This design was run with modified .lib files in place of the original ASAP7 PDK's. Gate delays, capacitances and power were changed (see the excerpt below), so these are not the results of the original ASAP7. The PDK's .lef, .gds and wire RC files are unchanged.

$ cat src/rtl/servo_pkg.sv
// servo_pkg: shared defaults, FSM state encoding and command record layout for the
// servo command sequencer (servo_cmd_seq, servo_cmd_fifo).
package servo_pkg;

    // Default configuration; FRAME_CYCLES_DEF is one 20 ms frame at 50 MHz.
    localparam int unsigned FRAME_CYCLES_DEF = 1000000;
    localparam int unsigned NUM_SERVO_DEF    = 4;
    localparam int unsigned FIFO_DEPTH_DEF   = 8;
    localparam int unsigned DWELL_W_DEF      = 8;

    // Sequencer FSM encoding.
    localparam logic [1:0] ST_IDLE  = 2'd0;
    localparam logic [1:0] ST_WAIT  = 2'd1;
    localparam logic [1:0] ST_DWELL = 2'd2;

    // A command record is packed as {mask, pos, dwell}, MSB to LSB.
    function automatic int unsigned cmd_width(input int unsigned num_servo,
                                              input int unsigned dwell_w);
        return 2 * num_servo + dwell_w;
    endfunction

endpackage

$ cat src/rtl/servo_cmd_fifo.sv
// servo_cmd_fifo: synchronous FIFO holding packed {mask, pos, dwell} command records.
// Push is refused when full even if a pop happens in the same cycle; flush empties it
// and overrides any push or pop in that cycle.
module servo_cmd_fifo #(
    parameter int unsigned DEPTH = 8,
    parameter int unsigned WIDTH = 16
) (
    input  logic                       i_clk,
    input  logic                       i_rst_n,
    input  logic                       i_flush,
    input  logic                       i_push,
    input  logic                       i_pop,
    input  logic [WIDTH-1:0]           i_wdata,
    output logic [WIDTH-1:0]           o_rdata,
    output logic [$clog2(DEPTH):0]     o_count,
    output logic                       o_full,
    output logic                       o_empty
);

    localparam int unsigned PTR_W = (DEPTH > 1) ? $clog2(DEPTH) : 1;
    localparam int unsigned CNT_W = $clog2(DEPTH) + 1;

    logic [WIDTH-1:0] r_mem [DEPTH];
    logic [PTR_W-1:0] r_wr_ptr;
    logic [PTR_W-1:0] r_rd_ptr;
    logic [CNT_W-1:0] r_count;
    logic             w_do_push;
    logic             w_do_pop;

    assign o_full    = (r_count == CNT_W'(DEPTH));
    assign o_empty   = (r_count == '0);
    assign o_count   = r_count;
    assign o_rdata   = r_mem[r_rd_ptr];
    assign w_do_push = i_push & ~o_full & ~i_flush;
    assign w_do_pop  = i_pop & ~o_empty & ~i_flush;

    // Pointer and occupancy bookkeeping; pointers wrap naturally (power-of-2 depth).
    always_ff @(posedge i_clk or negedge i_rst_n) begin
        if (!i_rst_n) begin
            r_wr_ptr <= '0;
            r_rd_ptr <= '0;
            r_count  <= '0;
        end else if (i_flush) begin
            r_wr_ptr <= '0;
            r_rd_ptr <= '0;
            r_count  <= '0;
        end else begin
            if (w_do_push) r_wr_ptr <= r_wr_ptr + PTR_W'(1);
            if (w_do_pop)  r_rd_ptr <= r_rd_ptr + PTR_W'(1);
            case ({w_do_push, w_do_pop})
                2'b10:   r_count <= r_count + CNT_W'(1);
                2'b01:   r_count <= r_count - CNT_W'(1);
                default: r_count <= r_count;
            endcase
        end
    end

    // Storage array; contents need no reset since occupancy guards every read.
    always_ff @(posedge i_clk) begin
        if (w_do_push) r_mem[r_wr_ptr] <= i_wdata;
    end

endmodule

$ cat src/rtl/servo_cmd_seq.sv
// servo_cmd_seq: frame-aligned command sequencer feeding the 4-channel servo PWM stage.
// Commands are buffered, applied only on a frame boundary, then held for 'dwell' extra frames.
// Optional build macro SERVO_SEQ_FLUSH_EN adds a synchronous i_flush input that empties the
// queue and returns the FSM to idle while s_out keeps its value.
module servo_cmd_seq
    import servo_pkg::*;
#(
    parameter int unsigned NUM_SERVO    = NUM_SERVO_DEF,
    parameter int unsigned FRAME_CYCLES = FRAME_CYCLES_DEF,
    parameter int unsigned FIFO_DEPTH   = FIFO_DEPTH_DEF,
    parameter int unsigned DWELL_W      = DWELL_W_DEF
) (
    input  logic                          i_clk,
    input  logic                          i_rst_n,
`ifdef SERVO_SEQ_FLUSH_EN
    input  logic                          i_flush,
`endif
    input  logic                          i_cmd_valid,
    output logic                          o_cmd_ready,
    input  logic [NUM_SERVO-1:0]          i_cmd_mask,
    input  logic [NUM_SERVO-1:0]          i_cmd_pos,
    input  logic [DWELL_W-1:0]            i_cmd_dwell,
    output logic [NUM_SERVO-1:0]          o_s_out,
    output logic                          o_frame_tick,
    output logic                          o_busy,
    output logic [$clog2(FIFO_DEPTH):0]   o_fifo_level
);

    localparam int unsigned CNT_W = (FRAME_CYCLES > 1) ? $clog2(FRAME_CYCLES) : 1;
    localparam int unsigned CMD_W = cmd_width(NUM_SERVO, DWELL_W);
    localparam logic [CNT_W-1:0] FRAME_LAST = CNT_W'(FRAME_CYCLES - 1);

    logic [CNT_W-1:0]                r_frame_cnt;
    logic                            w_tick;
    logic [1:0]                      r_state;
    logic [1:0]                      w_state_nxt;
    logic [DWELL_W-1:0]              r_dwell_cnt;
    logic [DWELL_W-1:0]              w_dwell_nxt;
    logic [NUM_SERVO-1:0]            r_s_out;
    logic [NUM_SERVO-1:0]            w_s_nxt;
    logic                            w_flush;
    logic                            w_push;
    logic                            w_pop;
    logic                            w_full;
    logic                            w_empty;
    logic [CMD_W-1:0]                w_head;
    logic [NUM_SERVO-1:0]            w_head_mask;
    logic [NUM_SERVO-1:0]            w_head_pos;
    logic [DWELL_W-1:0]              w_head_dwell;
    logic [$clog2(FIFO_DEPTH):0]     w_count;

`ifdef SERVO_SEQ_FLUSH_EN
    assign w_flush = i_flush;
`else
    assign w_flush = 1'b0;
`endif

    assign w_tick       = (r_frame_cnt == FRAME_LAST);
    assign o_cmd_ready  = ~w_full;
    assign w_push       = i_cmd_valid & o_cmd_ready;
    assign {w_head_mask, w_head_pos, w_head_dwell} = w_head;

    assign o_s_out      = r_s_out;
    assign o_frame_tick = w_tick;
    assign o_busy       = (r_state != ST_IDLE) | ~w_empty;
    assign o_fifo_level = w_count;

    servo_cmd_fifo #(
        .DEPTH (FIFO_DEPTH),
        .WIDTH (CMD_W)
    ) u_fifo (
        .i_clk   (i_clk),
        .i_rst_n (i_rst_n),
        .i_flush (w_flush),
        .i_push  (w_push),
        .i_pop   (w_pop),
        .i_wdata ({i_cmd_mask, i_cmd_pos, i_cmd_dwell}),
        .o_rdata (w_head),
        .o_count (w_count),
        .o_full  (w_full),
        .o_empty (w_empty)
    );

    // Free-running frame counter, 0..FRAME_CYCLES-1; the last count is the frame tick.
    always_ff @(posedge i_clk or negedge i_rst_n) begin
        if (!i_rst_n) begin
            r_frame_cnt <= '0;
        end else if (w_tick) begin
            r_frame_cnt <= '0;
        end else begin
            r_frame_cnt <= r_frame_cnt + CNT_W'(1);
        end
    end

    // Next-state logic: commands are only applied and dwell only counts on frame ticks.
    always_comb begin
        w_state_nxt = r_state;
        w_dwell_nxt = r_dwell_cnt;
        w_s_nxt     = r_s_out;
        w_pop       = 1'b0;
        if (w_flush) begin
            w_state_nxt = ST_IDLE;
            w_dwell_nxt = '0;
        end else begin
            case (r_state)
                ST_IDLE: begin
                    if (!w_empty) w_state_nxt = ST_WAIT;
                end
                ST_WAIT: begin
                    if (w_tick && !w_empty) begin
                        w_pop       = 1'b1;
                        w_s_nxt     = (r_s_out & ~w_head_mask) | (w_head_pos & w_head_mask);
                        w_dwell_nxt = w_head_dwell;
                        w_state_nxt = (w_head_dwell == '0) ? ST_IDLE : ST_DWELL;
                    end
                end
                ST_DWELL: begin
                    if (w_tick) begin
                        if (r_dwell_cnt == DWELL_W'(1)) begin
                            // Skip IDLE when work is queued so the next apply lands on
                            // the very next tick and spacing stays exactly dwell+1 frames.
                            w_dwell_nxt = '0;
                            w_state_nxt = w_empty ? ST_IDLE : ST_WAIT;
                        end else begin
                            w_dwell_nxt = r_dwell_cnt - DWELL_W'(1);
                        end
                    end
                end
                default: w_state_nxt = ST_IDLE;
            endcase
        end
    end

    // FSM, dwell counter and output level registers.
    always_ff @(posedge i_clk or negedge i_rst_n) begin
        if (!i_rst_n) begin
            r_state     <= ST_IDLE;
            r_dwell_cnt <= '0;
            r_s_out     <= '0;
        end else begin
            r_state     <= w_state_nxt;
            r_dwell_cnt <= w_dwell_nxt;
            r_s_out     <= w_s_nxt;
        end
    end

endmodule
$ cat config.mk
export PLATFORM = asap7
export DESIGN_NAME = servo_cmd_seq
export DESIGN_NICKNAME = d
export VERILOG_FILES = /design/src/rtl/servo_pkg.sv /design/src/rtl/servo_cmd_fifo.sv /design/src/rtl/servo_cmd_seq.sv
export SDC_FILE = /design/constraint.sdc
export NUM_CORES = 1
export LEC_CHECK = 0
export ABC_AREA = 1
export BUFFER_PORTS_ARGS = -buffer_cell BUFx2_ASAP7_75t_R
export CAP_MARGIN = 20
export CORE_MARGIN = 2.5
export CORE_UTILIZATION = 35
export CORNER = WC
export CTS_CLUSTER_DIAMETER = 8
export DETAILED_ROUTE_END_ITERATION = 7
export PLACE_DENSITY = 0.5
export RECOVER_POWER = 25
export REMOVE_ABC_BUFFERS = 1
export SYNTH_ARGS = -nofsm -noshare
export SYNTH_HDL_FRONTEND = slang
export SYNTH_SLANG_ARGS = --single-unit
export WC_NLDM_LIB_FILES = /design/modified/asap7sc7p5t_AO_RVT_SS_nldm_211120.lib /design/modified/asap7sc7p5t_INVBUF_RVT_SS_nldm_220122.lib /design/modified/asap7sc7p5t_OA_RVT_SS_nldm_211120.lib /design/modified/asap7sc7p5t_SIMPLE_RVT_SS_nldm_211120.lib /design/modified/asap7sc7p5t_SEQ_RVT_SS_nldm_220123.lib
$ cat constraint.sdc
# times in ps, capacitances in fF
create_clock -name i_clk -period 640 [get_ports i_clk]
set_clock_uncertainty 15 [all_clocks]
set_input_delay 64 -clock i_clk [delete_from_list [all_inputs] [get_ports i_clk]]
set_output_delay 64 -clock i_clk [all_outputs]
set_load 0.5 [all_outputs]
$ cat asap7_excerpts/config.mk
# Some lines of asap7/config.mk
# A value set with ?= is a default, which the design's own settings replace.
export DONT_USE_CELLS          = *x1p*_ASAP7* *xp*_ASAP7*
export DONT_USE_CELLS          += SDF* ICG*
export MIN_ROUTING_LAYER       ?= M2
export MIN_CLK_ROUTING_LAYER   ?= M4
export MAX_ROUTING_LAYER       ?= M7
$ cat asap7_excerpts/tech.lef
# Some lines of asap7/lef/asap7_tech_1x_201209.lef
LAYER M2
  TYPE ROUTING ;
  DIRECTION HORIZONTAL ;
  WIDTH 0.018 ;
  PITCH 0.045 0.036 ;
END M2
LAYER M3
  TYPE ROUTING ;
  DIRECTION VERTICAL ;
  PITCH 0.036 ;
  WIDTH 0.018 ;
END M3
LAYER M4
  TYPE ROUTING ;
  DIRECTION HORIZONTAL ;
  PITCH 0.048 ;
  WIDTH 0.024 ;
END M4
LAYER M5
  TYPE ROUTING ;
  DIRECTION VERTICAL ;
  PITCH 0.048 ;
  WIDTH 0.024 ;
END M5
LAYER M6
  TYPE ROUTING ;
  DIRECTION HORIZONTAL ;
  PITCH 0.064 ;
  WIDTH 0.032 ;
END M6
LAYER M7
  TYPE ROUTING ;
  DIRECTION VERTICAL ;
  PITCH 0.064 ;
  WIDTH 0.032 ;
  TYPE ROUTING ;
  DIRECTION VERTICAL ;
END M7
# Some lines of asap7/lef/asap7sc7p5t_28_R_1x_220121a.lef
SITE asap7sc7p5t
  CLASS CORE ;
  SIZE 0.054 BY 0.270 ;
END asap7sc7p5t
$ cat asap7_excerpts/setRC.tcl
# Some lines of asap7/setRC.tcl
# Resistance in kohm and capacitance in fF, per um of wire. Final timing uses extracted values instead.
set_layer_rc -layer M2 -resistance 4.62311E-02 -capacitance 1.84542E-01
set_layer_rc -layer M3 -resistance 3.63251E-02 -capacitance 1.53955E-01
set_layer_rc -layer M4 -resistance 2.03083E-02 -capacitance 1.89434E-01
set_layer_rc -layer M5 -resistance 1.93005E-02 -capacitance 1.71593E-01
set_layer_rc -layer M6 -resistance 1.18619E-02 -capacitance 1.76146E-01
set_layer_rc -layer M7 -resistance 1.25311E-02 -capacitance 1.47030E-01
set_wire_rc -signal -resistance 3.23151E-02 -capacitance 1.73323E-01
set_wire_rc -clock -resistance 5.13971E-02 -capacitance 1.44549E-01
$ cat asap7_excerpts/modified/cells.lib
/* modified .lib: these are not the original PDK's values */
/* An excerpt, not the whole library; the values are the modified ones that the flow read. Cells:
   for some kinds of gate, the type with the most total area after synthesis of the first run. It
   also covers part of the worst setup path after synthesis of the first run. Some of that path's
   arcs have their delay table, with only the index points near the path's slews and loads. Of an
   arc's conditions, only those that set its delay on the path are kept. The other tables are
   samples, cut to their first index points. All files have the units and conditions of the first.
   Everything else is left out. */
/* /design/modified/asap7sc7p5t_AO_RVT_SS_nldm_211120.lib (modified) */
library (asap7sc7p5t_AO_RVT_SS_nldm_211120) {
  delay_model : table_lookup;
  capacitive_load_unit (1,ff);
  leakage_power_unit : "1pW";
  time_unit : "1ps";
  voltage_unit : "1V";
  nom_voltage : 0.63;
  lu_table_template (delay_template_7x7_x1) {
    variable_1 : input_net_transition;
    variable_2 : total_output_net_capacitance;
  }
  cell (AO21x1_ASAP7_75t_R) {
    area : 0.08748;
    leakage_power () {
      value : 2377.4;
    }
    pin (Y) {
      direction : output;
      function : "(A1 * A2) + (B)";
      timing () {
        related_pin : "A1";
        timing_sense : positive_unate;
        timing_type : combinational;
        cell_rise (delay_template_7x7_x1) {
          index_1 ("5, 10");
          index_2 ("0.72, 1.44, 2.88");
          values ( \
            "25.5116, 30.9403, 40.9421", \
            "26.8171, 32.249, 42.2494" \
          );
        }
      }
    }
    pin (A1) {
      direction : input;
      capacitance : 0.483636;
    }
    pin (A2) {
      direction : input;
      capacitance : 0.496557;
    }
    pin (B) {
      direction : input;
      capacitance : 0.497393;
    }
  }
}
/* /design/modified/asap7sc7p5t_INVBUF_RVT_SS_nldm_220122.lib (modified) */
library (asap7sc7p5t_INVBUF_RVT_SS_nldm_211120) {
  lu_table_template (delay_template_7x7_x1) {
    variable_1 : input_net_transition;
    variable_2 : total_output_net_capacitance;
  }
  cell (BUFx2_ASAP7_75t_R) {
    area : 0.0729;
    leakage_power () {
      value : 1810.46;
    }
    pin (Y) {
      direction : output;
      function : "A";
    }
    pin (A) {
      direction : input;
      capacitance : 0.34442;
    }
  }
  cell (BUFx3_ASAP7_75t_R) {
    area : 0.08748;
    pin (Y) {
      direction : output;
      function : "A";
      timing () {
        related_pin : "A";
        timing_sense : positive_unate;
        timing_type : combinational;
        cell_rise (delay_template_7x7_x1) {
          index_1 ("20, 40");
          index_2 ("2.88, 5.76, 11.52");
          values ( \
            "23.7754, 28.9304, 38.6698", \
            "28.9717, 34.1035, 43.836" \
          );
        }
      }
    }
    pin (A) {
      direction : input;
      capacitance : 0.399641;
    }
  }
  cell (INVx1_ASAP7_75t_R) {
    area : 0.04374;
    leakage_power () {
      value : 728.373;
    }
    pin (Y) {
      direction : output;
      function : "!A";
      timing () {
        related_pin : "A";
        timing_sense : negative_unate;
        timing_type : combinational;
        cell_fall (delay_template_7x7_x1) {
          index_1 ("20, 40, 80, 160");
          index_2 ("0.72, 1.44");
          values ( \
            "9.99098, 12.9474", \
            "13.4722, 17.6501", \
            "18.1684, 24.1912", \
            "24.5859, 32.9023" \
          );
        }
      }
    }
    pin (A) {
      direction : input;
      capacitance : 0.474588;
    }
  }
}
/* /design/modified/asap7sc7p5t_OA_RVT_SS_nldm_211120.lib (modified) */
library (asap7sc7p5t_OA_RVT_SS_nldm_211120) {
  lu_table_template (delay_template_7x7_x1) {
    variable_1 : input_net_transition;
    variable_2 : total_output_net_capacitance;
  }
  power_lut_template (power_template_7x7_x1) {
    variable_1 : input_transition_time;
    variable_2 : total_output_net_capacitance;
  }
  cell (OAI21x1_ASAP7_75t_R) {
    area : 0.11664;
    leakage_power () {
      value : 2157.41;
    }
    pin (Y) {
      direction : output;
      function : "(!A1 * !A2) + (!B)";
      timing () {
        related_pin : "A1";
        timing_sense : negative_unate;
        timing_type : combinational;
        cell_rise (delay_template_7x7_x1) {
          index_1 ("5, 10");
          index_2 ("0.72, 1.44, 2.88");
          values ( \
            "16.7744, 21.965, 32.1868", \
            "18.3404, 23.5064, 33.8016" \
          );
        }
      }
      internal_power () {
        related_pin : "B";
        when : "(!A1 * A2)";
        rise_power (power_template_7x7_x1) {
          index_1 ("5, 10, 20");
          index_2 ("0.72, 1.44");
          values ( \
            "0.17441, 0.176592", \
            "0.17131, 0.173487", \
            "0.167129, 0.170062" \
          );
        }
      }
    }
    pin (A1) {
      direction : input;
      capacitance : 0.77118;
    }
    pin (A2) {
      direction : input;
      capacitance : 0.655775;
    }
    pin (B) {
      direction : input;
      capacitance : 0.87567;
    }
  }
}
/* /design/modified/asap7sc7p5t_SIMPLE_RVT_SS_nldm_211120.lib (modified) */
library (asap7sc7p5t_SIMPLE_RVT_SS_nldm_211120) {
  lu_table_template (delay_template_7x7_x1) {
    variable_1 : input_net_transition;
    variable_2 : total_output_net_capacitance;
  }
  power_lut_template (power_template_7x7_x1) {
    variable_1 : input_transition_time;
    variable_2 : total_output_net_capacitance;
  }
  cell (AND3x1_ASAP7_75t_R) {
    area : 0.08748;
    leakage_power () {
      value : 1824.44;
    }
    pin (Y) {
      direction : output;
      function : "(A * B * C)";
      timing () {
        related_pin : "A";
        timing_sense : positive_unate;
        timing_type : combinational;
        cell_rise (delay_template_7x7_x1) {
          index_1 ("5, 10, 20");
          index_2 ("0.72, 1.44");
          values ( \
            "30.7448, 36.3378", \
            "31.9054, 37.4653", \
            "34.5656, 40.1419" \
          );
        }
      }
    }
    pin (A) {
      direction : input;
      capacitance : 0.378581;
    }
    pin (B) {
      direction : input;
      capacitance : 0.352682;
    }
    pin (C) {
      direction : input;
      capacitance : 0.352137;
    }
  }
  cell (FAx1_ASAP7_75t_R) {
    area : 0.20412;
    leakage_power () {
      value : 2672.89;
    }
    pin (CON) {
      direction : output;
      function : "(!A * !B) + (!A * !CI) + (!B * !CI)";
      timing () {
        related_pin : "CI";
        timing_sense : negative_unate;
        timing_type : combinational;
        when : "(A * !B)";
        cell_fall (delay_template_7x7_x1) {
          index_1 ("10, 20, 40");
          index_2 ("0.72, 1.44");
          values ( \
            "19.8894, 25.8972", \
            "22.8908, 28.8574", \
            "29.1455, 35.1978" \
          );
        }
      }
    }
    pin (SN) {
      direction : output;
      function : "(A * B * !CI) + (A * !B * CI) + (!A * B * CI) + (!A * !B * !CI)";
    }
    pin (A) {
      direction : input;
      capacitance : 1.41239;
    }
    pin (B) {
      direction : input;
      capacitance : 1.54541;
    }
    pin (CI) {
      direction : input;
      capacitance : 1.17272;
    }
  }
  cell (NAND2x1_ASAP7_75t_R) {
    area : 0.08748;
    leakage_power () {
      value : 1346.27;
    }
    pin (Y) {
      direction : output;
      function : "(!A) + (!B)";
      internal_power () {
        related_pin : "B";
        rise_power (power_template_7x7_x1) {
          index_1 ("5, 10");
          index_2 ("0.72, 1.44");
          values ( \
            "0.173414, 0.178838", \
            "0.166292, 0.173084" \
          );
        }
      }
    }
    pin (A) {
      direction : input;
      capacitance : 0.656678;
    }
    pin (B) {
      direction : input;
      capacitance : 0.656355;
    }
  }
  cell (NAND2x2_ASAP7_75t_R) {
    area : 0.1458;
    pin (Y) {
      direction : output;
      function : "(!A) + (!B)";
      timing () {
        related_pin : "B";
        timing_sense : negative_unate;
        timing_type : combinational;
        cell_rise (delay_template_7x7_x1) {
          index_1 ("20, 40");
          index_2 ("2.88, 5.76, 11.52");
          values ( \
            "15.5222, 22.146, 35.0426", \
            "20.4085, 27.2445, 40.0682" \
          );
        }
      }
    }
    pin (A) {
      direction : input;
      capacitance : 1.27177;
    }
    pin (B) {
      direction : input;
      capacitance : 1.35677;
    }
  }
  cell (NOR2x1_ASAP7_75t_R) {
    area : 0.08748;
    leakage_power () {
      value : 2015.27;
    }
    pin (Y) {
      direction : output;
      function : "(!A * !B)";
      timing () {
        related_pin : "A";
        timing_sense : negative_unate;
        timing_type : combinational;
        cell_rise (delay_template_7x7_x1) {
          index_1 ("5, 10, 20");
          index_2 ("0.72, 1.44");
          values ( \
            "12.5502, 16.7353", \
            "14.0191, 18.2353", \
            "16.562, 20.8096" \
          );
        }
      }
    }
    pin (A) {
      direction : input;
      capacitance : 0.902597;
    }
    pin (B) {
      direction : input;
      capacitance : 0.917428;
    }
  }
  cell (OR3x2_ASAP7_75t_R) {
    area : 0.10206;
    pin (Y) {
      direction : output;
      function : "(A) + (B) + (C)";
      timing () {
        related_pin : "C";
        timing_sense : positive_unate;
        timing_type : combinational;
        cell_fall (delay_template_7x7_x1) {
          index_1 ("5, 10, 20, 40");
          index_2 ("1.44, 2.88");
          values ( \
            "44.4817, 49.756", \
            "45.4561, 50.7361", \
            "47.0746, 52.3244", \
            "50.0546, 55.3194" \
          );
        }
      }
    }
    pin (A) {
      direction : input;
      capacitance : 0.533248;
    }
    pin (B) {
      direction : input;
      capacitance : 0.493497;
    }
    pin (C) {
      direction : input;
      capacitance : 0.522147;
    }
  }
  cell (OR4x1_ASAP7_75t_R) {
    area : 0.10206;
    leakage_power () {
      value : 1745.69;
    }
    pin (Y) {
      direction : output;
      function : "(A) + (B) + (C) + (D)";
    }
    pin (A) {
      direction : input;
      capacitance : 0.537368;
    }
    pin (B) {
      direction : input;
      capacitance : 0.494584;
    }
    pin (C) {
      direction : input;
      capacitance : 0.490677;
    }
    pin (D) {
      direction : input;
      capacitance : 0.509198;
    }
  }
  cell (TIEHIx1_ASAP7_75t_R) {
    area : 0.04374;
    leakage_power () {
      value : 1.39936;
    }
    pin (H) {
      direction : output;
      function : "1";
    }
  }
  cell (XOR2x2_ASAP7_75t_R) {
    area : 0.16038;
    leakage_power () {
      value : 4147.33;
    }
    pin (Y) {
      direction : output;
      function : "(A * !B) + (!A * B)";
      timing () {
        related_pin : "A";
        timing_sense : positive_unate;
        timing_type : combinational;
        when : "!B";
        cell_rise (delay_template_7x7_x1) {
          index_1 ("5, 10");
          index_2 ("1.44, 2.88");
          values ( \
            "26.8892, 31.8592", \
            "28.0748, 33.0342" \
          );
        }
      }
    }
    pin (A) {
      direction : input;
      capacitance : 0.83031;
    }
    pin (B) {
      direction : input;
      capacitance : 0.883133;
    }
  }
}
/* /design/modified/asap7sc7p5t_SEQ_RVT_SS_nldm_220123.lib (modified) */
library (asap7sc7p5t_SEQ_RVT_SS_nldm_220123) {
  lu_table_template (delay_template_7x7) {
    variable_1 : input_net_transition;
    variable_2 : total_output_net_capacitance;
  }
  power_lut_template (passive_power_template_7x1) {
    variable_1 : input_transition_time;
  }
  cell (DFFASRHQNx1_ASAP7_75t_R) {
    area : 0.37908;
    pin (QN) {
      direction : output;
      function : "IQN";
      timing () {
        related_pin : "CLK";
        timing_sense : non_unate;
        timing_type : rising_edge;
        cell_rise (delay_template_7x7) {
          index_1 ("5, 10, 20");
          index_2 ("2.88, 5.76");
          values ( \
            "83.441, 102.632", \
            "85.0344, 104.224", \
            "88.2403, 107.43" \
          );
        }
      }
    }
    pin (CLK) {
      direction : input;
      capacitance : 0.316807;
    }
    pin (D) {
      direction : input;
      capacitance : 0.385302;
    }
    pin (RESETN) {
      direction : input;
      capacitance : 0.513938;
    }
    pin (SETN) {
      direction : input;
      capacitance : 0.749279;
    }
    ff (IQN,IQNN) {
      clear : "!SETN";
      clocked_on : "CLK";
      next_state : "!D";
      preset : "!RESETN";
    }
  }
  cell (DFFHQNx1_ASAP7_75t_R) {
    area : 0.2916;
    leakage_power () {
      value : 3714.92;
    }
    pin (QN) {
      direction : output;
      function : "IQN";
    }
    pin (CLK) {
      direction : input;
      capacitance : 0.326046;
      internal_power () {
        when : "(!D * !QN)";
        fall_power (passive_power_template_7x1) {
          index_1 ("5, 10");
          values ( \
            "0.437763, 0.435723" \
          );
        }
      }
    }
    pin (D) {
      direction : input;
      capacitance : 0.38305;
    }
    ff (IQN,IQNN) {
      clocked_on : "CLK";
      next_state : "!D";
    }
  }
}
The following results are with the modified .lib, not the original.
# Word level (Yosys, flattened, before mapping)
# Memories as Yosys holds them, arrays and structs flattened.
# Index checks and enable logic that the tools add are counted.
# totals
register_bits	44
ram_bits	128
memories	1
# classes
addsub	6
n_eq_ne	11
mux	17
bitwise_logic	10
reduce_logical	11
# memory_table
name	depth	word_bits	rd	rd_clocked_by_memory_dff	write_ports	line	source
u_fifo.r_mem	8	16	1	0	1	servo_cmd_fifo.sv:23	logic [WIDTH-1:0] r_mem [DEPTH];
# op_table
op	n
$mux 8	3
$add 20x1->20 const B	1
$eq 20x20->1 const B	1
$mux 20	1
$pmux 8 s2	1
$mux 2	5
$and 4x4->4	2
$eq 8x1->1 const B	1
$logic_not 8->1	1
$ne 2x2->1 const B	4
$pmux 4 s2	1
$sub 8x1->8 const B	1
$add 3x1->3 const B	2
$pmux 2 s3	1
$reduce_bool 2->1	3
$mux 1	5
$add 4x1->4 const B	1
$eq 2x1->1 const B	2
$eq 2x2->1 const B	2
$eq 4x4->1 const B	1
$logic_not 4->1	1
$not 4->4	1
$or 4x4->4	1
$reduce_and 4->1	1
9 further kinds	12

# Longest topological paths before layout
# Gate-level depths: netlist of the first run.
# depth
depth_word	8
depth_mapped	15

# Cells and area by module
# A second synthesis of the first run with hierarchy kept.
# unflattened
cells_unflattened	1210
area_unflattened_um2	146.062
# by_module_without_submodules
mod	n_inst	cells_per_inst	area_each_um2	seq_area_each_um2
servo_cmd_fifo	1	914	108.140	41.116
servo_cmd_seq	1	296	37.923	12.889

# Least setup slack after synthesis of the first run
# No wires, ideal clock.
# synth_path
kind	reg-to-reg
from	reg u_fifo.r_count[2] (netlist: u_fifo.o_count[2])
to	reg u_fifo.r_count[3] (netlist: u_fifo.o_count[3])
setup_ps	27.7
arrival_ps	364.1
slack_ps	233.2
path_stages_with_launch	15
path_buffers	1
period_less_slack_ps	406.8
cell_sequence	DFFASRHQNx1 > INVx3 > OR3x2 > NAND2x2 > BUFx3 > NAND3x2 > INVx1 > FAx1 > FAx1 > INVx1 > NAND2x1 > NAND2x1 > NAND2x1 > NAND2x1 > INVx1
# synth_between
elab_cells_between_ends	17
cone_classes	add/sub (2); eq/ne (3); mux (3); bitwise (5); reduce/logical (4)
# synth_lines
item	line	source
start, declared	servo_cmd_fifo.sv:26	logic [CNT_W-1:0] r_count;
start signal, assigned	servo_cmd_fifo.sv:51	2'b10: r_count <= r_count + CNT_W'(1);
start signal, assigned	servo_cmd_fifo.sv:52	2'b01: r_count <= r_count - CNT_W'(1);
start signal, assigned	servo_cmd_fifo.sv:53	default: r_count <= r_count;
$eq 4x4->1 (*)	servo_cmd_fifo.sv:30	assign o_full = (r_count == CNT_W'(DEPTH));
$not 1->1 (*)	servo_cmd_seq.sv:59	assign o_cmd_ready = ~w_full;
net o_cmd_ready	servo_cmd_seq.sv:19	output logic o_cmd_ready,
$and 1x1->1	servo_cmd_seq.sv:60	assign w_push = i_cmd_valid & o_cmd_ready;
$and 1x1->1 (*)	servo_cmd_fifo.sv:34	assign w_do_push = i_push & ~o_full & ~i_flush;
$eq 2x1->1 or $eq 2x2->1 (tied branches)	servo_cmd_fifo.sv:50	case ({w_do_push, w_do_pop})
$pmux 4 s2 or $reduce_bool 2->1 (tied branches)	--	
# Mark *: on every way through the listed nets, which the timed path passes. The rest lies on a longest branch.
# A chain may end at the register's enable or synchronous reset.

# Final worst setup path of the first run
# layout_path
from	reg u_fifo.r_count[2] (netlist: u_fifo.o_count[2])
to	mem u_fifo.r_mem[2][2]
# layout_between
elab_chain_cells	6
# layout_rtl
item	line	source
$eq 4x4->1 (*)	servo_cmd_fifo.sv:30	
$not 1->1 (*)	servo_cmd_fifo.sv:34, servo_cmd_seq.sv:59	
$and 1x1->1	servo_cmd_seq.sv:60	
$and 1x1->1 (*)	servo_cmd_fifo.sv:34	
$mux 1 (*)	servo_cmd_fifo.sv:60	if (w_do_push) r_mem[r_wr_ptr] <= i_wdata;
$mux 1 (implied by the code) (*)	servo_cmd_fifo.sv:60	
end, declared	servo_cmd_fifo.sv:23	
# Mark *: on every way between the ends. The rest lies on a longest branch, timed or not.

# Use of the excerpt's cells after synthesis of the first run
# synth_cell_usage
cell_type	n	total_area_um2
DFFHQNx1	128	37.325
NAND2x1	374	32.718
DFFASRHQNx1	44	16.680
OAI21x1	93	10.848
INVx1	206	9.010
NAND2x2	35	5.103
OR4x1	48	4.899
BUFx2	52	3.791
AO21x1	40	3.499
XOR2x2	18	2.887
NOR2x1	18	1.575
AND3x1	16	1.400
BUFx3	6	0.525
FAx1	2	0.408
OR3x2	2	0.204
TIEHIx1	1	0.044
other types (15)	125	16.782
all cells	1208	147.695

# Worst setup path after synthesis of the first run, arc by arc
# No wires, ideal clock.
# synth_path_start
kind	reg-to-reg
launch_clock_arrival_ps	0.0
# synth_arcs
cell_type	pins	edges	in_slew_ps	fanout	output_load_fF	cell_delay_ps
DFFASRHQNx1	CLK->QN	rise->rise	0.0	4	4.32	91.5
INVx3	A->Y	rise->fall	70.2	2	1.02	12.8
OR3x2	C->Y	fall->fall	13.8	2	1.86	47.6
NAND2x2	B->Y	fall->rise	21.0	5	3.78	17.8
BUFx3	A->Y	rise->rise	25.6	10	6.17	31.1
NAND3x2	C->Y	rise->fall	27.3	4	4.03	16.6
INVx1	A->Y	fall->rise	22.1	1	1.17	14.1
FAx1	CI->CON	rise->fall	17.4	1	1.17	25.9
FAx1	CI->CON	fall->rise	40.0	2	1.13	40.0
INVx1	A->Y	rise->fall	65.7	1	0.63	15.8
NAND2x1	A->Y	fall->rise	16.6	2	1.51	16.8
NAND2x1	B->Y	rise->fall	22.4	1	0.66	9.5
NAND2x1	B->Y	fall->rise	9.8	1	0.66	9.3
NAND2x1	B->Y	rise->fall	19.9	1	0.47	8.5
INVx1	A->Y	fall->rise	8.4	1	0.39	6.7
# synth_path_end
arrival_ps	364.1
required_ps	597.3
slack_ps	233.2

The following results are with the modified .lib, not the original.
==> summary.txt, run 1 <==
Placed design
  – GPL Wtd Cong: 0.528
  – HPWL after DPL: 1970 um
  – Setup WS pre-CTS: 167 ps
  – Port buffer count: 29
  – Placed Instances: 1,381

CTS
  – H-tree Lvls: 4
  – Number of CTS-inserted buffers: 17
  – Clock Sink Count: 172
  – Root buf cell: BUFx4
  – Clock Path Buffers: 2
  – CTS hold repair buffers: 0
  – Post_cts resized: 0
  – Setup Buffers After CTS: 0
  – Worst-Skew Late Latency: 84 ps
  – Register clock-pin slew on the reported worst setup and hold paths: between 15 and 20 ps
  – CTS tree: done

Critical path
  – Reg2Reg Launch Point: u_fifo.o_count[2]
  – Most common cell type on the critical path: NAND2x2
  – Setup crit start kind: flop
  – Slowest cell on crit path: DFFASRHQNx1
  – CP bufs+invs: 2
  – Required @ worst endpoint: 690 ps
  – Worst Setup SP: u_fifo.o_count[2]
  – Critical path capture point type: flop
  – CP max FO: 23
  – Crit path max-delay family: simple AND/OR/NAND/NOR gates
  – WS Path Type: flop to flop
  – Crit path largest cell delay: 98 ps
  – Crit path DAT: 519 ps
  – CP cell instances: INVx3, OR3x2, NAND2x2, INVx4, NAND2x2, OR3x1, NAND2x1, NAND2x2

Floorplan
  – Die width: 25.5 um
  – Die H: 25.5 um
  – Ports: 30
  – Core Footprint: roughly 410 um^2
  – Row cnt: 75
  – Die area: 652 um^2
  – Initial Util: 35.6%

Drt
  – 1st-iter DRT viols: 130
  – Routed len/inst: 2.09 um
  – Routed vias: 9,007
  – Drt via density: 6.37
  – DRC: 0
  – WL final: 2950 um
  – First-pass DRT Iterations: 4
  – WL M3: 1390 um
  – DRT M2 WL: 1380 um
  – Remaining antenna violation count after routing: 0
  – Routed wl M4: between 100 and 150 um

Layout
  – Fin nets: 1,271
  – Fin cells: 1,413
  – Filler cells: between 2,000 and 2,500
  – Most common cell after layout, fill and taps aside: NAND2x1
  – Commonest non-fill, non-tap cells in the layout: 374 x NAND2x1, 205 x INVx1, 128 x DFFHQNx1
  – Fraction of layout cells with a size suffix above 1: between 10% and 20%
  – P&R area growth vs syn: 7.00%
  – FF/Latch Area: roughly 54 um^2
  – Core Util, Final: a little under two fifths
  – Diode count: 0
  – Multi-input gate area: around 79 um^2

Yosys
  – Netlist cell types: 31
  – Mapped Cells: 1,208
  – Main synth FF type: DFFHQNx1
  – Post-synth ARST share: 25.6%
  – Synthesized area per cell: 0.122 um^2
  – Mapped Area: 148 um^2
  – Post-synthesis sequential area ratio: 36.6%
  – Flop and latch count out of synthesis: 172
  – Synth Warn #: 1

Power and ir drop
  – Total power density per cell area: 6390 nW/um^2
  – VDD IR max: 2.51 mV
  – LEAKAGE: 1990 nW

STA
  – Max Freq: 2130 MHz
  – Final Worst Setup Slack: 171 ps
  – Slew Viols, Final: 0
  – Hold_ws: between 9 and 10 ps
  – Worst-Margin Slew: about 210 ps
  – Period utilization: 73.3%
  – RSZ-0062 raised after global routing: false
  – Final hold vios: 0
  – Slew margin rel.: 34.2%
  – Min cycle time layout: 469 ps
  – Setup TNS: 0 ps
  – Final Setup Violations: 0

Global routing
  – M2 usage: roughly 14%
  – GRT Util Overall: 5.59%
  – M3 usage: 10.7%
  – GRT Max-Usage Layer: M2
  – First-pass GRT wire length: 4590 um
  – GR M4 Demand/Resource: 1.63%
  – Vias in the first global route: 8,419
  – Largest net degree at the start of global routing: 49
  – Overflow after GRT: 0

Status
  – Status: completed

Run
  – Maxcap violations: 0

Min path
  – Min-delay worst type: input port to async pin
[cell families after synthesis]
logic type               synth area share [%]
buffers and inverters                    9.77
other                                  0.0296
AND/OR/NAND/NOR                          40.4
AO/OA/AOI/OAI                            11.0
flip-flops                               36.6
adder cells (fa/ha/maj)                 0.276
XOR/XNOR                                 1.95
[cell usage after synthesis, types with 30 or more instances]
cell type / n / area [um^2]
OR3x1: 30 / 2.62
AO21x1: 40 / 3.50
BUFx2: 52 / 3.79
NAND3x1: 64 / 10.3
OR4x1: 48 / 4.90
DFFHQNx1: 128 / 37.3
INVx1: 206 / 9.01
OAI21x1: 93 / 10.8
DFFASRHQNx1: 44 / 16.7
NAND2x2: 35 / 5.10
NAND2x1: 374 / 32.7
[where the power goes]
| part | total, mW | switching, mW | internal [mW] |
|---|---|---|---|
| clock | 0.196 | 0.0770 | 0.119 |
| combinational | 0.372 | 0.196 | 0.175 |
| sequential | 0.441 | 0.0521 | 0.388 |
| total | 1.01 | 0.325 | 0.682 |
[final cells by class]
type	instances	area share [%]
tie cells	44	1.22
multi-input cells	762	50.1
flip-flops and latches	172	34.2
repair buffers	44	2.72
well taps	150	2.77
clock inverters	9	0.443
inverters	209	5.86
clock buffers	23	2.69
[metal layers]
layer,part of all wire (%),up-vias
M5,1.7,0
M3,47,202
M2,47,5017
M4,4.3,32
M7,0,-
M1,-,3756
M6,0,0
[path summary, 6_finish.rpt]
kind | endpoint | depth (start not counted) | slack, ps
max in group asynchronous | r_frame_cnt[16] | 1 | 553
min in group i_clk | u_fifo.r_mem[0][4] | 3 | 21
setup / recovery | u_fifo.r_mem[2][2] | 8 | 171
setup reg to reg | u_fifo.r_mem[2][2] | 8 | 171
hold reg to reg | r_frame_cnt[0] | 0 | 56
hold / removal | r_dwell_cnt[4] | 1 | 9
[stage by stage]
step / total power, mW / area (um^2)
detailed placement: 0.821 / 153
CTS: 1.02 / 158
floorplan: 0.759 / 144
global route: 1.06 / 158
global placement: 0.819 / 153
finish: 1.01 / 158
[state kept, by name, summed over array words and instances, names as in the netlist]
register / cells
u_fifo.r_mem: 128
r_frame_cnt: 20
r_dwell_cnt: 8
o_s_out: 4
u_fifo.o_count: 4
u_fifo.r_rd_ptr: 3
u_fifo.r_wr_ptr: 3
r_state: 2
[worst reg2reg max path, delay by kind of cell, from the launching register on]
kind | cells | stage delay (ps)
simple gates | 6 | 281
buf+inv | 2 | 57
flops | 1 | 98
Note: power is estimated with default switching activity, not from simulation.
==> run 2, diff against run 1 <==
--- a/config.mk
+++ b/config.mk
@@ -13,7 +13,7 @@
 export CORNER = WC
 export CTS_CLUSTER_DIAMETER = 8
 export DETAILED_ROUTE_END_ITERATION = 7
-export PLACE_DENSITY = 0.5
+export PLACE_DENSITY = 0.52
 export RECOVER_POWER = 25
 export REMOVE_ABC_BUFFERS = 1
 export SYNTH_ARGS = -nofsm -noshare
==> constraint.sdc (replaced) <==
# times in ps, capacitances in fF
create_clock -name i_clk -period 410 [get_ports i_clk]
set_clock_uncertainty 15 [all_clocks]
set_input_delay 41 -clock i_clk [delete_from_list [all_inputs] [get_ports i_clk]]
set_output_delay 41 -clock i_clk [all_outputs]
set_load 0.5 [all_outputs]
The following results are with the modified .lib, not the original.
==> run 2 against run 1 <==
The run now ends with negative hold slack unresolved. Worst setup slack got worse by 150 ps. Wire length fell by 1.2%. Sequential share of layout area fell by 1.3 points. Global-route usage fell by 0.084 points. Clock power rose by 45%. Non-clock buffer count rose by 55. Power rose by 57%. Critical path depth rose by 5. Critical path type unchanged. Largest cell class unchanged. Largest power group unchanged.
==> summary.txt, run 2 (synthesized netlist as in run 1, its figures left out) <==
Drt
  – First-pass DRT Iterations: 4
  – DRC: 0
  – 1st-iter DRT viols: a little under 100
  – DRT M2 WL: 1330 um
  – WL M3: 1410 um
  – Routed wl M4: 137 um
  – WL final: 2910 um
  – Routed len/inst: 1.99 um
  – Routed vias: 9,352
  – Remaining antenna violation count after routing: 0
  – Drt via density: 6.37

CTS
  – Register clock-pin slew on the reported worst setup and hold paths: 15 ps
  – Clock Path Buffers: 2
  – CTS tree: done
  – Clock Sink Count: 172
  – H-tree Lvls: 4
  – Worst-Skew Late Latency: 83 ps
  – Number of CTS-inserted buffers: 17
  – Root buf cell: BUFx4

Layout
  – Most common cell after layout, fill and taps aside: NAND2x1
  – Largest register FFs: 128
  – Top Registers: u_fifo.r_mem x128, r_frame_cnt x20, r_dwell_cnt x8
  – P&R area growth vs syn: 11.3%
  – Post-route cell area: 164 um^2
  – Fraction of layout cells with a size suffix above 1: 14.8%
  – Commonest non-fill, non-tap cells in the layout: 374 x NAND2x1, 205 x INVx1, 128 x DFFHQNx1
  – Diode count: 0
  – Most flops, register: u_fifo.r_mem
  – Filler cells: 2,130
  – Fin nets: between 1,000 and 1,500

Placed design
  – GPL Wtd Cong: 0.528
  – Post-DP Area: 157 um^2
  – HPWL after DPL: 1890 um
  – Setup WS pre-CTS: roughly 16 ps
  – Port buffer count: 29

Floorplan
  – Row cnt: 75
  – Die area: 652 um^2
  – Core Footprint: 414 um^2
  – Initial Util: 35.6%
  – Ports: 30
  – Die width: 25.5 um
  – Die H: roughly 26 um

Global routing
  – First-pass GRT wire length: 4570 um
  – Overflow after GRT: 0
  – GRT Util Overall: under 10%
  – M2 usage: 13.5%
  – M3 usage: a little over a tenth
  – Vias in the first global route: roughly 8,700
  – Largest net degree at the start of global routing: 45
  – GRT Max-Usage Layer: M2
  – GR M4 Demand/Resource: ~1.3%

Power and ir drop
  – Switch share: ~32%
  – Internal: 1.07 mW
  – Clock Power Share: 17.9%
  – Flop pwr share: a little over two fifths
  – LEAKAGE: 2160 nW
  – Gate power share: 39.1%
  – Total power: 1.59 mW
  – Total power density per cell area: 9650 nW/um^2
  – VDD IR max: 3.07 mV
  – NetSw: 512 uW

Critical path
  – CP max FO: 4
  – Setup crit start kind: flop
  – Reg2reg setup slack: 20 ps
  – Required @ worst endpoint: approximately 450 ps
  – FF-to-FF End: u_fifo.o_count[3]
  – Critical path capture point type: flop
  – Crit path DAT: 429 ps
  – WS Path Type: flop to flop
  – Reg2Reg Launch Point: r_frame_cnt[15]
  – Reg2Reg Depth: 13

Run
  – Maxcap violations: 0

STA
  – Hold_ws: -0.405 ps
  – Final hold vios: 3
  – Period utilization: 95.1%
  – Final Setup Violations: 0
  – Worst-Margin Slew: a little over 200 ps
  – Slew margin rel.: 35.5%
  – Slew Viols, Final: 0
  – Setup TNS: 0 ps
  – Max Freq: 2560 MHz
  – RSZ-0062 raised after global routing: false
  – Min cycle time layout: 390 ps
  – Final Worst Setup Slack: between 20 and 25 ps

Min path
  – Min-delay worst type: input port to async pin

Status
  – Failing checks: negative hold slack
  – Status: finished with violations
-- run 2: power by group through the flow --
stage / clock network (mW) / registers [mW] / logic [mW]
after floorplan: 0 / 0.704 / 0.479
after global placement: 0 / 0.691 / 0.614
after detailed placement: 0 / 0.692 / 0.618
after CTS: 0.291 / 0.683 / 0.624
after global routing: 0.302 / 0.691 / 0.663
final: 0.284 / 0.682 / 0.620
-- run 2: worst max-delay path by stage --
stage | from | endpoint | slack (ps)
CTS | r_frame_cnt[15] | u_fifo.o_count[3] | 10
floorplan | u_fifo.r_rd_ptr[0] | r_dwell_cnt[7] | -409
finish | r_frame_cnt[15] | u_fifo.o_count[3] | 20
global placement | r_frame_cnt[13] | u_fifo.o_count[3] | 20
global route | r_frame_cnt[17] | u_fifo.o_count[3] | 1
detailed placement | r_frame_cnt[15] | u_fifo.o_count[3] | 16
-- run 2: through the flow --
step	std cells	utilization, %
2_1_floorplan	1187	-
3_3_place_gp	1407	37.9
3_5_place_dp	1407	37.9
4_1_cts	1456	39.3
5_1_grt	1468	39.6
6_report	1468	39.6
-- run 2: per-layer routing --
layer | vias up | part of all wire, %
M3 | 249 | 48
M1 | 3865 | -
M5 | 0 | 1.2
M7 | - | 0
M4 | 35 | 4.7
M6 | 0 | 0
M2 | 5203 | 46
-- run 2: critical path, cell delays in order, from the launching register on --
cell	delay, ps
DFFASRHQNx1	87
NAND2x1	18
NOR2x1	21
NAND3x1	28
NOR2x2	22
NAND3x2	23
INVx2	11
FAx1	39
FAx1	39
NAND2x1	22
NAND2x1	11
NAND2x1	10
NAND2x1	9
INVx1	7
-- run 2: repair_timing --
action | in CTS | in global routing
hold buffers | 17 | 0
gates resized for setup | 0 | 1
setup buffers | 0 | 12
endpoints found under the hold margin | 108 | 0
endpoints found under the setup margin | 0 | 1
-- run 2: area by class of cell --
class                      instances  area (um^2)  area share [%]
timing repair buffer              99         10.9            6.65
clock buffer                      21         3.78            2.30
inverter                         209         9.27            5.64
clock inverter                    11        0.816           0.497
tie                               44         1.92            1.17
multi-input combinational        762         79.2            48.2
sequential                       172         54.0            32.9
tap                              150         4.37            2.66
==> run 3, diff against run 2 <==
--- a/config.mk
+++ b/config.mk
@@ -8,6 +8,7 @@
 export ABC_AREA = 1
 export BUFFER_PORTS_ARGS = -buffer_cell BUFx2_ASAP7_75t_R
 export CAP_MARGIN = 20
+export CORE_ASPECT_RATIO = 0.9
 export CORE_MARGIN = 2.5
 export CORE_UTILIZATION = 35
 export CORNER = WC
The following results are with the modified .lib, not the original.
==> run 3 against run 2 <==
The flow now finishes without violations. First-iteration DRC count decreased by 17%. Clock power up 45%. Non-clock buffer count fell by 18. Design area is 0.47% higher. Via count shrank 0.37%. Core utilization rose by 0.22 points. Sequential share of layout area fell by 0.15 points. Die area about the same. Largest power group unchanged. Register-to-register slack about the same. Maximum frequency increased by 0.19%. Wire length rose by 2.4%.
==> summary.txt, run 3 (synthesized netlist as in run 1, its figures left out) <==
Global routing
  – M3 usage: 10.6%
  – Overflow after GRT: 0
  – First-pass GRT wire length: 4650 um
  – Vias in the first global route: 8,566
  – GRT Max-Usage Layer: M2
  – M2 usage: 14.2%
  – Largest net degree at the start of global routing: 45
  – GRT Util Overall: 5.66%
  – GR M4 Demand/Resource: about 1.6%

Layout
  – Largest register FFs: 128
  – Fraction of layout cells with a size suffix above 1: between 10% and 20%
  – Fin nets: 1,308
  – Commonest non-fill, non-tap cells in the layout: 374 x NAND2x1, 204 x INVx1, 128 x DFFHQNx1
  – Top Registers: u_fifo.r_mem x128, r_frame_cnt x20, r_dwell_cnt x8
  – Most common cell after layout, fill and taps aside: NAND2x1
  – Filler cells: 2,085
  – P&R area growth vs syn: 11.8%
  – Diode count: 0
  – Most flops, register: u_fifo.r_mem

Critical path
  – Required @ worst endpoint: 450 ps
  – CP cell instances: INVx3, OR3x2, NAND2x2, BUFx6f, INVx4, NAND2x2, NOR2x2, NAND2x2, NAND2x1, NAND2x2
  – Critical path capture point type: flop
  – CP max FO: 22
  – Most common cell type on the critical path: NAND2x2
  – WS Path Type: flop to flop
  – Crit path DAT: 429 ps
  – Slowest cell on crit path: DFFASRHQNx1
  – Setup crit start kind: flop
  – Crit path largest cell delay: 87 ps

Power and ir drop
  – LEAKAGE: 2200 nW
  – Total power: 1.71 mW
  – VDD IR max: 3.35 mV
  – Total power density per cell area: 10,400 nW/um^2

CTS
  – H-tree Lvls: 4
  – Clock Sink Count: about 170
  – Number of CTS-inserted buffers: 17
  – Clock Path Buffers: 2
  – Worst-Skew Late Latency: 75 ps
  – Register clock-pin slew on the reported worst setup and hold paths: 14 ps
  – CTS tree: done
  – Root buf cell: BUFx8

STA
  – Hold_ws: between 2 and 2.5 ps
  – Slew Viols, Final: 0
  – Max Freq: 2570 MHz
  – Min cycle time layout: 389 ps
  – RSZ-0062 raised after global routing: false
  – Period utilization: approximately 95%
  – Slew margin rel.: 36.4%
  – Worst-Margin Slew: 204 ps
  – Final Setup Violations: 0
  – Final hold vios: 0

Floorplan
  – Die area: 653 um^2
  – Die width: between 20 and 30 um
  – Row cnt: 71
  – Die H: 24.5 um
  – Core Footprint: 414 um^2
  – Ports: 30
  – Initial Util: 35.7%

Drt
  – First-pass DRT Iterations: 3
  – WL final: 2990 um
  – Drt via density: ~6.5
  – 1st-iter DRT viols: 81
  – Routed vias: a little over 9,000
  – Routed len/inst: 2.07 um
  – Remaining antenna violation count after routing: 0
  – DRC: 0

Placed design
  – Port buffer count: 29
  – GPL Wtd Cong: 0.527
  – HPWL after DPL: between 1500 and 2000 um

Min path
  – Min-delay worst type: input port to flop

Status
  – Status: completed

Run
  – Maxcap violations: 0
-- run 3: layer usage --
| layer | vias up | wire (um) |
|---|---|---|
| M2 | 5195 | 1420 |
| M6 | 0 | 0 |
| M4 | 35 | 145 |
| M5 | 0 | 52 |
| M1 | 3829 | - |
| M7 | - | 0 |
| M3 | 258 | 1370 |
-- run 3: what timing repair did --
| action | 4_1_cts | 5_1_grt |
|---|---|---|
| hold endpoints to repair | 9 | 0 |
| gates resized for setup | 0 | 1 |
| setup endpoints to repair | 0 | 2 |
| hold buffers | 1 | 0 |
| setup buffers | 0 | 7 |
-- run 3: critical path: cells and delay by family (launching register included) --
| family | cells | cell delay (ps) |
|---|---|---|
| simple gates | 7 | 185 |
| buf+inv | 3 | 70 |
| flops | 1 | 87 |
-- run 3: path summary, 6_finish.rpt --
kind / start / end / slack (ps) / depth (start not counted)
max: u_fifo.o_count[2] / u_fifo.r_mem[7][6] / 21 / 10
min: i_cmd_dwell[2] / u_fifo.r_mem[5][2] / 2 / 3
max reg2reg: u_fifo.o_count[2] / u_fifo.r_mem[7][6] / 21 / 10
min reg2reg: r_frame_cnt[0] / r_frame_cnt[0] / 55 / 0
max in group asynchronous: i_rst_n / o_s_out[0] / 322 / 2
min in group asynchronous: i_rst_n / r_dwell_cnt[1] / 11 / 2
-- run 3: power breakdown --
group	total, mW	internal (mW)	leakage, nW	switching, mW
sequential	0.685	0.607	550	0.0772
combinational	0.619	0.297	1510	0.320
clock	0.411	0.269	142	0.142
-- run 3: final cells by class --
cell class              instances  area [um^2]  area share [%]
inverters                     209         9.27            5.62
multi-input cells             762         79.2            48.0
repair buffers                 81         9.55            5.78
well taps                     142         4.14            2.51
clock buffers                  18         5.74            3.48
flip-flops and latches        172         54.0            32.7
clock inverters                14         1.24           0.751
tie cells                      44         1.92            1.17
-- run 3: through the flow --
stage	area (um^2)	std cells	util, %	setup slack, ps	setup TNS, ps
3_5_place_dp	157	1402	37.9	12.4	0
2_1_floorplan	144	1187	-	-409	-12219
4_1_cts	164	1435	39.6	7.13	0
5_1_grt	165	1442	39.9	1.70	0
3_3_place_gp	157	1402	37.9	19.9	0
6_report	165	1442	39.9	20.8	0
